### src/rtl/trng_controller.sv
// trng_controller: samples a ring-oscillator TRNG bit, runs a repetition-count
// health test, von Neumann debiases the samples, packs the resulting bits into
// words and buffers them in a small FIFO that the CPU drains with pop pulses.
module trng_controller #(
    parameter int unsigned SAMPLE_DIV = 4,
    parameter int unsigned REP_LIMIT  = 16,
    parameter int unsigned FIFO_DEPTH = 4,
    parameter int unsigned WORD_WIDTH = 32
) (
    input  logic                          clk,
    input  logic                          rst,
    input  logic                          raw_bit,
    input  logic                          enable,
    input  logic                          clear_fault,
    input  logic                          pop,
    output logic [WORD_WIDTH-1:0]         data_out,
    output logic                          data_valid,
    output logic                          empty,
    output logic                          full,
    output logic [$clog2(FIFO_DEPTH):0]   level,
    output logic                          overflow,
    output logic                          fault
);

    localparam int unsigned PTR_W = $clog2(FIFO_DEPTH);
    localparam int unsigned LVL_W = PTR_W + 1;
    localparam int unsigned DIV_W = (SAMPLE_DIV > 1) ? $clog2(SAMPLE_DIV) : 1;
    localparam int unsigned REP_W = $clog2(REP_LIMIT + 1);
    localparam int unsigned BIT_W = (WORD_WIDTH > 1) ? $clog2(WORD_WIDTH) : 1;

    typedef enum logic [1:0] {
        IDLE    = 2'd0,
        COLLECT = 2'd1,
        FAULT   = 2'd2
    } state_t;

    state_t state;
    state_t next_state;

    // synchronizer
    logic sync1;
    logic sample;

    // collection path
    logic                  collecting;
    logic [DIV_W-1:0]      tick_cnt;
    logic                  sample_en;
    logic                  have_prev;
    logic                  prev_sample;
    logic [REP_W-1:0]      rep_cnt;
    logic [REP_W-1:0]      rep_next;
    logic                  trip;
    logic                  pair_have;
    logic                  pair_first;
    logic                  emit;
    logic [WORD_WIDTH-1:0] word;
    logic [WORD_WIDTH-1:0] word_shift;
    logic [BIT_W-1:0]      bit_cnt;
    logic                  word_done;

    // FIFO
    logic [WORD_WIDTH-1:0] mem [FIFO_DEPTH];
    logic [PTR_W-1:0]      rd_ptr;
    logic [PTR_W-1:0]      wr_ptr;
    logic [LVL_W-1:0]      level_next;
    logic                  push_req;
    logic                  push_ok;
    logic                  pop_ok;
    logic                  drop;
    logic                  flush;

    // Two-flop synchronizer for the asynchronous raw TRNG bit
    always_ff @(posedge clk or posedge rst) begin
        if (rst) begin
            sync1  <= 1'b0;
            sample <= 1'b0;
        end else begin
            sync1  <= raw_bit;
            sample <= sync1;
        end
    end

    // FSM state register
    always_ff @(posedge clk or posedge rst) begin
        if (rst) begin
            state <= IDLE;
        end else begin
            state <= next_state;
        end
    end

    // FSM next-state logic; a health trip outranks enable dropping
    always_comb begin
        next_state = state;
        unique case (state)
            IDLE: begin
                if (enable) next_state = COLLECT;
            end
            COLLECT: begin
                if (trip)         next_state = FAULT;
                else if (!enable) next_state = IDLE;
            end
            FAULT: begin
                if (clear_fault) next_state = IDLE;
            end
            default: next_state = IDLE;
        endcase
    end

    // FSM outputs
    always_comb begin
        collecting = (state == COLLECT);
        fault      = (state == FAULT);
    end

    // Sampling, health test, debias and packing decisions for this cycle
    always_comb begin
        sample_en  = collecting && (tick_cnt == DIV_W'(SAMPLE_DIV - 1));
        if (!have_prev || (sample != prev_sample)) begin
            rep_next = REP_W'(1);
        end else begin
            rep_next = rep_cnt + REP_W'(1);
        end
        trip       = sample_en && (rep_next == REP_W'(REP_LIMIT));
        // pair "10" emits 1 and "01" emits 0, so the emitted bit is the first of the pair
        emit       = sample_en && pair_have && (pair_first != sample);
        word_shift = {word[WORD_WIDTH-2:0], pair_first};
        word_done  = emit && (bit_cnt == BIT_W'(WORD_WIDTH - 1));
    end

    // Collection state; everything is discarded whenever COLLECT is not held
    always_ff @(posedge clk or posedge rst) begin
        if (rst) begin
            tick_cnt    <= '0;
            have_prev   <= 1'b0;
            prev_sample <= 1'b0;
            rep_cnt     <= '0;
            pair_have   <= 1'b0;
            pair_first  <= 1'b0;
            word        <= '0;
            bit_cnt     <= '0;
        end else if (!collecting || (next_state != COLLECT)) begin
            tick_cnt    <= '0;
            have_prev   <= 1'b0;
            prev_sample <= 1'b0;
            rep_cnt     <= '0;
            pair_have   <= 1'b0;
            pair_first  <= 1'b0;
            word        <= '0;
            bit_cnt     <= '0;
        end else begin
            if (sample_en) begin
                tick_cnt <= '0;
            end else begin
                tick_cnt <= tick_cnt + DIV_W'(1);
            end
            if (sample_en) begin
                have_prev   <= 1'b1;
                prev_sample <= sample;
                rep_cnt     <= rep_next;
                pair_have   <= !pair_have;
                if (!pair_have) pair_first <= sample;
            end
            if (emit) begin
                word <= word_shift;
                if (word_done) begin
                    bit_cnt <= '0;
                end else begin
                    bit_cnt <= bit_cnt + BIT_W'(1);
                end
            end
        end
    end

    // FIFO control: pop is judged on the pre-push level, so a full FIFO accepts push+pop
    always_comb begin
        flush    = trip;
        pop_ok   = pop && (level != '0);
        push_req = word_done && !trip;
        push_ok  = push_req && ((level != LVL_W'(FIFO_DEPTH)) || pop_ok);
        drop     = push_req && !push_ok;
        level_next = level;
        if (flush) begin
            level_next = '0;
        end else if (push_ok && !pop_ok) begin
            level_next = level + LVL_W'(1);
        end else if (pop_ok && !push_ok) begin
            level_next = level - LVL_W'(1);
        end
    end

    // FIFO storage
    always_ff @(posedge clk) begin
        if (push_ok) mem[wr_ptr] <= word_shift;
    end

    // FIFO pointers, occupancy and status flags
    always_ff @(posedge clk or posedge rst) begin
        if (rst) begin
            rd_ptr <= '0;
            wr_ptr <= '0;
            level  <= '0;
            empty  <= 1'b1;
            full   <= 1'b0;
        end else begin
            if (flush) begin
                rd_ptr <= '0;
                wr_ptr <= '0;
            end else begin
                if (pop_ok)  rd_ptr <= rd_ptr + PTR_W'(1);
                if (push_ok) wr_ptr <= wr_ptr + PTR_W'(1);
            end
            level <= level_next;
            empty <= (level_next == '0);
            full  <= (level_next == LVL_W'(FIFO_DEPTH));
        end
    end

    // Read port: popped word and its one-cycle strobe
    always_ff @(posedge clk or posedge rst) begin
        if (rst) begin
            data_out   <= '0;
            data_valid <= 1'b0;
        end else begin
            data_valid <= pop_ok;
            if (pop_ok) data_out <= mem[rd_ptr];
        end
    end

    // Sticky overflow flag, acknowledged by clear_fault
    always_ff @(posedge clk or posedge rst) begin
        if (rst) begin
            overflow <= 1'b0;
        end else if (drop) begin
            overflow <= 1'b1;
        end else if (clear_fault) begin
            overflow <= 1'b0;
        end
    end

endmodule
### config.mk
export PLATFORM = ihp-sg13g2
export DESIGN_NAME = trng_controller
export DESIGN_NICKNAME = d
export VERILOG_FILES = /design/src/rtl/trng_controller.sv
export SDC_FILE = /design/constraint.sdc
export NUM_CORES = 1
export LEC_CHECK = 0
export BUFFER_PORTS_ARGS = -buffer_cell sg13g2_buf_4
export CORE_UTILIZATION = 55
export CTS_BUF_LIST = sg13g2_buf_8
export CTS_CLUSTER_DIAMETER = 60
export DETAILED_ROUTE_END_ITERATION = 7
export PLACE_DENSITY_LB_ADDON = 0.2
export SETUP_SLACK_MARGIN = 0.2
export SYNTH_ARGS = -nofsm -noshare
export SYNTH_HDL_FRONTEND = slang
export SYNTH_SLANG_ARGS = --single-unit
### constraint.sdc
create_clock -name clk -period 1.9 [get_ports clk]
set_input_delay 0.095 -clock clk [delete_from_list [all_inputs] [get_ports clk]]
set_output_delay 0.095 -clock clk [all_outputs]
set_load 0.02 [all_outputs]
==> run_results.csv, run 1 <==
group,metric,value,unit
critical_path,r2r_start,"tick_cnt[1]$_DFF_PP0_",
timing,tightest_slew,0.331,ns
routing,first_iter_violations,266,
job,maxCapViolations,0,
clock_tree,cts_sinks,222,
floorplanning,fp.dieH,215,um
timing,hold_ws,0.0271,ns
floorplanning,design.core.area,31900,um^2
final_layout,antenna_cells,0,
critical_path,crit_arrival,1.78,ns
min_path,min_from,"clear_fault",
critical_path,reg2reg_slack,0.27,ns
routing,drt_wl_total,27200,um
timing,clock-skew-final,0.00868,ns
power,power.density,517,nW/um^2
critical_path,reg2reg_depth,8,
critical_path,crit_required,2.05,ns
grt,grt_start_max_net_pins,9,
yosys,yosys.cell_types.count,34,
yosys,synth_cells,693,
yosys,yosysWarnings,1,
final_layout,nFillCells,1411,
floorplanning,placementRows,47,
place,place_congestion,0.462,
floorplanning,pin_count,46,
grt,grt-ovfl-total,0,
clock_tree,root_buffer,"buf_8",
clock_tree,tritoncts,"built",
final_layout,regArea,10900,um^2
critical_path,endpoint_kind,"flop",
final_layout,final_nets,943,
yosys,synth_seq_cells,222,
min_path,min_path_type,"in2reg",
critical_path,worstPathMaxFanout,8,
floorplanning,die_w,215,um
min_path,holdPathStages,3,
floorplanning,start_util,0.559,
clock_tree,cts-buffers-inserted,38,
timing,finalHoldViolCount,0,
floorplanning,dieArea,46300,um^2
timing,rsz0062_at_grt,"yes",
critical_path,crit_type,"reg2reg",
timing,setup_viol,0,
timing,clock.fmax,613,MHz
grt,grt_pass1_wl,43400,um
timing,fin_crit,1.63,ns
timing,drv_fanout,0,
place,port_buffers,45,
clock_tree,clkLatencyLatePin,0.27,ns
timing,timing.final.crit_share,0.858,
critical_path,start_kind,"flop",
timing,slew_headroom,0.868,
yosys,avgSynthCellArea,25.7,um^2
floorplanning,taps,0,
final_layout,multi_input_area,6240,um^2
routing,drc,0,
routing,wl_per_cell,28.8,um
clock_tree,htreeDepth,3,
min_path,holdPathEnd,"state[1]$_DFF_PP0_",
clock_tree,clockBufferDepth,3,
final_layout,area_delta_synth_final,14.6,%
timing,slew_viol_final,0,
power,ir_drop,6280,uV
grt,track_usage,0.0797,
routing,ant_nets,0,
status,status,"complete, no violations",
grt,antenna_found_initial,0,
power,leakage,858,nW
routing,drt-pass1-iter-count,4,
yosys,synth.cell_area,17800,um^2
grt,grt_pass1_vias,6161,
routing,num_vias,5747,
final_layout,drive_above_1_share,0.140,
clock_tree,clkTransAtPathRegs,0.03,ns
yosys,ys_seq_area_frac,0.610,
timing,setup_tns,0,ns
routing,via_per_inst,6.09,
place,dp_hpwl,19900,um
critical_path,r2r_end,"mem[1][14]$_DFFE_PP_",
-- routing by layer --
metal | share of wire | routed length [um] | track usage
Metal2 | 0.56 | 15100 | 0.204
Metal3 | 0.43 | 11600 | 0.123
Metal4 | 0.016 | 443 | 0.000477
Metal5 | 0 | 0 | 0
-- stage by stage --
stage	worst slack (ns)	util	std cells	power [mW]	area, um^2
3_3_place_gp	0.195	0.605	886	7.85	19300
2_1_floorplan	0.529	-	820	7.62	18800
6_report	0.269	0.641	943	10.6	20400
4_1_cts	0.203	0.639	939	10.6	20400
3_5_place_dp	0.145	0.605	886	7.85	19300
5_1_grt	0.179	0.641	943	10.8	20400
-- where the power goes --
part	switching, mW	internal, mW
clock	1.15	1.64
sequential	0.0703	6.39
combinational	0.430	0.897
-- synth_stat cells, drive strengths merged --
cell / n / area (um^2)
dfrbpq: 222 / 10900
mux2: 164 / 2980
nand2: 73 / 533
buf: 47 / 702
a21oi: 41 / 372
mux4: 32 / 1220
nor2: 18 / 131
nand3: 14 / 127
nor3: 9 / 81.6
and2: 7 / 63.5
inv: 7 / 38.1
o21ai: 7 / 63.5
nand2b: 6 / 54.4
nand4: 6 / 65.3
xnor2: 6 / 87.1
xor2: 6 / 87.1
nor2b: 5 / 45.4
nor4: 5 / 87.1
nand3b: 4 / 50.8
or3: 4 / 52.6
a22oi: 3 / 32.5
or4: 3 / 45.4
a21o: 2 / 25.4
or2: 1 / 9.07
tiehi: 1 / 7.26
-- cell usage in the layout, fill, tap and decap left out, drive strengths merged --
cell type    netlist  routed
nor3               9       9
or2                1       1
xnor2              6       6
o21ai              7       7
xor2               6       6
and2               7       7
inv                7      11
nor2b              5       5
tiehi              1     128
nor4               5       5
mux4              32      32
nand3b             4       4
nand2b             6       6
or3                4       4
nand4              6       6
a22oi              3       3
nor2              18      18
buf               47     164
mux2             164     164
dlygate4sd3        0       2
dfrbpq           222     222
a21o               2       2
a21oi             41      41
nand2             73      73
or4                3       3
nand3             14      14
-- sequential cells by signal, summed over array words and instances (netlist names), 3 cells and up --
| register | flops |
|---|---|
| mem | 128 |
| data_out | 32 |
| word | 31 |
| bit_cnt | 5 |
| rep_cnt | 5 |
| level | 3 |
-- critical path: stages, from the launching register on --
cell,delay [ns]
dfrbpq_1,0.23
nand4_1,0.15
buf_2,0.12
nor4_2,0.16
nand4_1,0.14
or3_2,0.27
buf_8,0.12
buf_2,0.15
mux2_1,0.16
-- layout make-up --
| class | count | share of cell area |
|---|---|---|
| multi-input cells | 416 | 0.305 |
| repair buffers | 124 | 0.0658 |
| clock inverters | 4 | 0.00133 |
| flip-flops and latches | 222 | 0.532 |
| clock buffers | 42 | 0.0485 |
| tie cells | 128 | 0.0454 |
| inverters | 7 | 0.00195 |
-- how the worst max path moves through the flow --
stage | from | to | slack [ns] | depth (start not counted)
2_1_floorplan | pair_first$_DFFE_PP0P_ | mem[1][10]$_DFFE_PP_ | 0.53 | 8
3_3_place_gp | rep_cnt[0]$_DFFE_PP0P_ | mem[0][7]$_DFFE_PP_ | 0.19 | 6
3_5_place_dp | rep_cnt[0]$_DFFE_PP0P_ | mem[1][14]$_DFFE_PP_ | 0.15 | 7
4_1_cts | tick_cnt[0]$_DFF_PP0_ | mem[1][14]$_DFFE_PP_ | 0.20 | 7
5_1_grt | rep_cnt[0]$_DFFE_PP0P_ | mem[2][23]$_DFFE_PP_ | 0.18 | 9
6_report | tick_cnt[1]$_DFF_PP0_ | mem[1][14]$_DFFE_PP_ | 0.27 | 8
-- logic make-up after synthesis --
group / synth area share
buffers and inverters: 0.0415
AND/OR/NAND/NOR: 0.0755
other: 0.000407
AO/OA/AOI/OAI: 0.0277
multiplexers: 0.236
XOR/XNOR: 0.00976
flip-flops: 0.610
-- what timing repair did --
action                                  CTS  global route
setup buffers                             5             4
endpoints found under the setup margin   74           110
gates resized for setup                   1             6
pin swaps                                 3             4
hold buffers                              2             0
endpoints found under the hold margin     3             0
No activity file was read; power rests on OpenSTA's default activity.
==> inputs of run 2 (changes only) <==
- CORE_ASPECT_RATIO: not set -> 2
==> run 2 against run 1 <==
Against the previous run: flip-flop and latch count stayed put; critical endpoint is now mem[3][25]$_DFFE_PP_; core utilization down 0.81 points; fmax is 1.5% higher; count of clock-buffer cells in the layout shrank 9; first-iteration DRC count increased by 35%; non-clock buffer count up 11; largest cell class unchanged; power shrank 3.9%; global-route usage about the same.
==> run_results.csv, run 2 (synthesis gave the netlist of run 1 again) <==
group,metric,value,unit
status,status,"complete, no violations",
floorplanning,fp.dieH,290,um
routing,drc,0,
grt,antenna_found_initial,0,
critical_path,reg2reg_depth,9,
clock_tree,clockBufferDepth,3,
critical_path,crit_type,"reg2reg",
critical_path,reg2reg_slack,0.29,ns
floorplanning,pin_count,46,
min_path,holdPathEnd,"overflow$_DFFE_PP0P_",
min_path,min_from,"clear_fault",
job,maxCapViolations,0,
power,leakage,864,nW
critical_path,endpoint_kind,"flop",
critical_path,crit_required,2.04,ns
clock_tree,cts_sinks,222,
critical_path,crit_arrival,1.75,ns
place,place_congestion,0.470,
clock_tree,htreeDepth,2,
floorplanning,placementRows,67,
routing,wl_per_cell,29.4,um
grt,grt_pass1_wl,43800,um
timing,fin_crit,1.61,ns
min_path,min_path_type,"in2reg",
final_layout,final_util,0.633,
power,power.density,500,nW/um^2
final_layout,drive_above_1_share,0.124,
timing,slew_headroom,0.864,
critical_path,crit_family,"simple AND/OR/NAND/NOR gates",
critical_path,start_kind,"flop",
final_layout,multi_input_area,6220,um^2
critical_path,worstPathMaxFanout,6,
routing,first_iter_violations,360,
final_layout,nFillCells,1485,
routing,num_vias,5814,
timing,finalHoldViolCount,0,
final_layout,final_common_cell,"dfrbpq_1",
critical_path,critical_path_depth,9,
critical_path,slowest_delay,0.23,ns
timing,tightest_slew,0.341,ns
critical_path,path_buf_inv,4,
timing,clock.fmax,622,MHz
final_layout,reg.largest.list,"mem (128), data_out (32), word (31)",
critical_path,r2r_start,"rep_cnt[0]$_DFFE_PP0P_",
timing,setup_tns,0,ns
critical_path,crit_top_cell,"buf_1",
final_layout,fin_area,20300,um^2
final_layout,final_nets,949,
grt,grt-ovfl-total,0,
timing,slew_viol_final,0,
final_layout,regArea,10900,um^2
timing,rsz0062_at_grt,"no",
routing,via_per_inst,6.17,
clock_tree,cts-buffers-inserted,33,
final_layout,antenna_cells,0,
floorplanning,start_util,0.556,
timing,clock-skew-final,0.00656,ns
routing,drt-pass1-iter-count,4,
final_layout,area_delta_synth_final,13.9,%
place,dp_hpwl,20900,um
place,placed_area,19400,um^2
critical_path,crit_slowest_cell,"dfrbpq_1",
critical_path,path_cells,"nand4_1, buf_1, nor4_2, nor4_2, nand3_1, buf_4, buf_1, buf_1, mux2_1",
final_layout,final_cell_mix,"222 x dfrbpq_1, 159 x mux2_1, 128 x tiehi",
grt,track_usage,0.0794,
timing,setup_viol,0,
timing,timing.final.crit_share,0.846,
power,ir_drop,13400,uV
clock_tree,clkLatencyLatePin,0.26,ns
floorplanning,dieArea,47000,um^2
clock_tree,root_buffer,"buf_8",
timing,drv_fanout,0,
routing,ant_nets,0,
grt,grt_start_max_net_pins,9,
final_layout,largest_reg_flops,128,
final_layout,regMostFlops,"mem",
timing,hold_ws,0.0374,ns
floorplanning,design.core.area,32100,um^2
clock_tree,clkTransAtPathRegs,0.03,ns
floorplanning,die_w,162,um
grt,grt_pass1_vias,6169,
floorplanning,taps,0,
min_path,holdPathStages,3,
routing,drt_wl_total,27700,um
clock_tree,tritoncts,"built",
critical_path,r2r_end,"mem[3][25]$_DFFE_PP_",
place,port_buffers,45,
place,place_ws,0.190,ns
timing,worst_slack,0.293,ns
-- run 2: cell types whose count changed in the layout (fill, tap and decap cells not counted), sizes merged --
cell,delta
inv,-3
buf,+2
-- run 2: where the power goes --
| group | total [mW] | internal [mW] | switching (mW) |
|---|---|---|---|
| clock | 2.36 | 1.28 | 1.08 |
| sequential | 6.43 | 6.38 | 0.0514 |
| combinational | 1.37 | 0.897 | 0.472 |
| total | 10.2 | 8.56 | 1.60 |
-- run 2: cell type report --
cell class,count,share of cell area
multi-input combinational,416,0.306
sequential,222,0.535
clock buffer,33,0.0383
timing repair buffer,135,0.0721
inverter,7,0.00196
tie,128,0.0457
clock inverter,1,0.000357
-- run 2: repair_timing --
action                     4_1_cts  5_1_grt
hold endpoints to repair         3        0
hold buffers                     2        0
gates resized for setup          2        5
setup buffers                    0        7
setup endpoints to repair       11       90
pin swaps                        0        5
-- run 2: how the worst max path moves through the flow --
| stage | startpoint | end | slack, ns |
|---|---|---|---|
| 3_5_place_dp | rep_cnt[0]$_DFFE_PP0P_ | mem[1][1]$_DFFE_PP_ | 0.19 |
| 6_report | rep_cnt[0]$_DFFE_PP0P_ | mem[3][25]$_DFFE_PP_ | 0.29 |
| 4_1_cts | rep_cnt[0]$_DFFE_PP0P_ | mem[1][19]$_DFFE_PP_ | 0.22 |
| 3_3_place_gp | rep_cnt[0]$_DFFE_PP0P_ | mem[1][1]$_DFFE_PP_ | 0.22 |
| 2_1_floorplan | pair_first$_DFFE_PP0P_ | mem[1][10]$_DFFE_PP_ | 0.53 |
| 5_1_grt | rep_cnt[0]$_DFFE_PP0P_ | mem[3][25]$_DFFE_PP_ | 0.19 |
-- run 2: tightest hold or removal path, cell delays in order --
cell and delay [ns]:
buf_4 0.07, nor2b_1 0.03, a21o_1 0.07
-- run 2: through the flow --
step           power (mW)  std cells
6_report             10.2        942
5_1_grt              10.4        942
4_1_cts              10.2        935
3_5_place_dp         7.87        899
3_3_place_gp         7.87        899
2_1_floorplan        7.62        820
-- run 2: layer usage --
layer,track usage,routed length (um),up-vias
Metal1,-,-,3062
Metal2,0.218,16500,2662
Metal3,0.110,10600,90
Metal4,0.00140,490,0
Metal5,0,0,-
==> inputs of run 3 (changes only) <==
- clock period: 1.9 -> 1.5 ns (I/O delays scaled with it)
==> run 3 against run 2 <==
Against the previous run: the flow now finishes with violations (negative setup slack); wire length up 11%; clock power grew 28%; clock skew is 0.0039 ns higher; die area is the same; power rose by 27%; core utilization grew 7.5 points; design area grew 12%; hold slack got worse by 0.022 ns; fmax increased by 6.6%; setup slack got worse by 0.30 ns; critical path type unchanged; critical endpoint is now mem[2][6]$_DFFE_PP_.
==> run_results.csv, run 3 (synthesis gave the netlist of run 1 again) <==
group,metric,value,unit
grt,antenna_found_initial,0,
floorplanning,fp.dieH,290,um
final_layout,largest_reg_flops,128,
critical_path,crit_arrival,1.64,ns
timing,slew_headroom,0.891,
critical_path,start_kind,"flop",
critical_path,reg2reg_slack,-0.008,ns
final_layout,final_nets,1014,
floorplanning,dieArea,47000,um^2
routing,drc,0,
timing,worst_slack,-0.00777,ns
timing,setup_tns,-0.00777,ns
critical_path,worstPathMaxFanout,7,
clock_tree,clockBufferDepth,3,
power,clockPowerShare,0.232,
timing,timing.final.crit_share,1.01,
min_path,holdPathStages,3,
grt,grt_pass1_wl,46700,um
timing,finalHoldViolCount,0,
job,maxCapViolations,0,
timing,fin_crit,1.51,ns
power,leakage,787,nW
final_layout,reg.largest.list,"mem (128), data_out (32), word (31)",
clock_tree,tritoncts,"built",
timing,tightest_slew,0.272,ns
critical_path,r2r_end,"mem[2][6]$_DFFE_PP_",
clock_tree,htreeDepth,2,
power,p_seq_frac,0.630,
timing,clock-skew-final,0.0105,ns
clock_tree,root_buffer,"buf_8",
final_layout,area_delta_synth_final,27.3,%
place,port_buffers,45,
floorplanning,start_util,0.556,
power,ir_drop,8000,uV
place,dp_hpwl,21900,um
final_layout,antenna_cells,0,
status,violations,"negative setup slack",
floorplanning,taps,0,
power,power.switching,2.05,mW
clock_tree,clkLatencyLatePin,0.27,ns
critical_path,reg2reg_depth,9,
min_path,holdPathEnd,"overflow$_DFFE_PP0P_",
grt,grt-ovfl-total,0,
final_layout,drive_above_1_share,0.264,
clock_tree,cts_sinks,222,
floorplanning,placementRows,67,
status,status,"finished, violations left",
critical_path,crit_required,1.63,ns
routing,drt_wl_total,30800,um
power,switching_share,0.159,
min_path,min_from,"clear_fault",
routing,ant_nets,0,
routing,drt-pass1-iter-count,4,
power,combPwrFrac,0.137,
routing,via_per_inst,6.22,
power,total_power,12.9,mW
final_layout,nFillCells,1239,
final_layout,final_common_cell,"dfrbpq_1",
critical_path,crit_type,"reg2reg",
min_path,min_path_type,"in2reg",
timing,setup_viol,1,
power,power.density,570,nW/um^2
grt,grt_start_max_net_pins,9,
grt,grt_pass1_vias,6317,
timing,drv_fanout,0,
clock_tree,cts-buffers-inserted,33,
place,place_congestion,0.477,
routing,num_vias,6264,
power,p_int,10.9,mW
floorplanning,die_w,162,um
final_layout,final_util,0.708,
critical_path,endpoint_kind,"flop",
final_layout,final_cell_mix,"209 x dfrbpq_1, 159 x mux2_1, 128 x tiehi",
timing,clock.fmax,663,MHz
floorplanning,pin_count,46,
timing,rsz0062_at_grt,"yes",
clock_tree,clkTransAtPathRegs,0.04,ns
final_layout,regMostFlops,"mem",
grt,track_usage,0.0845,
routing,wl_per_cell,30.6,um
timing,slew_viol_final,0,
critical_path,r2r_start,"state[1]$_DFF_PP0_",
floorplanning,design.core.area,32100,um^2
routing,first_iter_violations,316,
[run 3: worst max-delay path by stage]
| stage | endpoint | start | cells after the start | slack [ns] |
|---|---|---|---|---|
| 2_1_floorplan | mem[2][10]$_DFFE_PP_ | pair_first$_DFFE_PP0P_ | 9 | 0.16 |
| 3_3_place_gp | word[9]$_DFFE_PP0P_ | sample$_DFF_PP0_ | 7 | -0.05 |
| 3_5_place_dp | word[9]$_DFFE_PP0P_ | sample$_DFF_PP0_ | 7 | -0.07 |
| 4_1_cts | mem[0][13]$_DFFE_PP_ | tick_cnt[0]$_DFF_PP0_ | 7 | 0.09 |
| 5_1_grt | mem[1][11]$_DFFE_PP_ | sample$_DFF_PP0_ | 8 | -0.09 |
| 6_report | mem[2][6]$_DFFE_PP_ | state[1]$_DFF_PP0_ | 9 | -0.008 |
[run 3: area by class of cell]
type                            instances  area, um^2  share of cell area
Clock inverter                          1        7.26            0.000320
Inverter                                7        39.9             0.00176
Tie cell                              128         929              0.0409
Multi-Input combinational cell        416        6570               0.289
Clock buffer                           33         778              0.0343
Sequential cell                       222       10900               0.480
Timing Repair Buffer                  200        3490               0.154
[run 3: repair_timing]
action	4_1_cts	5_1_grt
pin swaps	15	42
hold endpoints to repair	3	0
endpoints found under the setup margin	181	180
setup buffers	26	27
hold buffers	2	0
resized for setup	63	139
[run 3: worst max-delay path: stages, from the launching register on]
cell,delay (ns)
dfrbpq_1,0.18
nand3b_1,0.17
buf_1,0.12
or3_2,0.18
nor4_2,0.15
nand3b_1,0.16
buf_2,0.12
buf_8,0.08
buf_16,0.08
mux2_1,0.14
[run 3: metal layers]
layer   vias to the layer above  share of wire  track usage  routed length [um]
Metal3                      159           0.34        0.104               10500
Metal1                     3188              -            -                   -
Metal5                        -        0.00023            0                   7
Metal4                        4          0.032      0.00206                 976
Metal2                     2913           0.63        0.246               19300
[run 3: power by group through the flow]
stage | combinational [mW] | sequential [mW] | clock [mW]
detailed placement | 1.75 | 8.24 | 0
finish | 1.78 | 8.16 | 3.01
global placement | 1.73 | 8.24 | 0
global route | 1.85 | 8.16 | 3.24
CTS | 1.76 | 8.16 | 3.04
floorplan | 1.47 | 8.19 | 0
[run 3: through the flow]
stage | setup WS (ns) | instance area (um^2) | std cells | hold slack, ns
floorplan | 0.164 | 18800 | 820 | 0.107
global placement | -0.0487 | 19700 | 918 | 0.167
detailed placement | -0.0700 | 19700 | 918 | 0.168
CTS | 0.0906 | 21300 | 980 | 0.00704
global route | -0.0924 | 22700 | 1007 | 0.00293
finish | -0.00777 | 22700 | 1007 | 0.0157
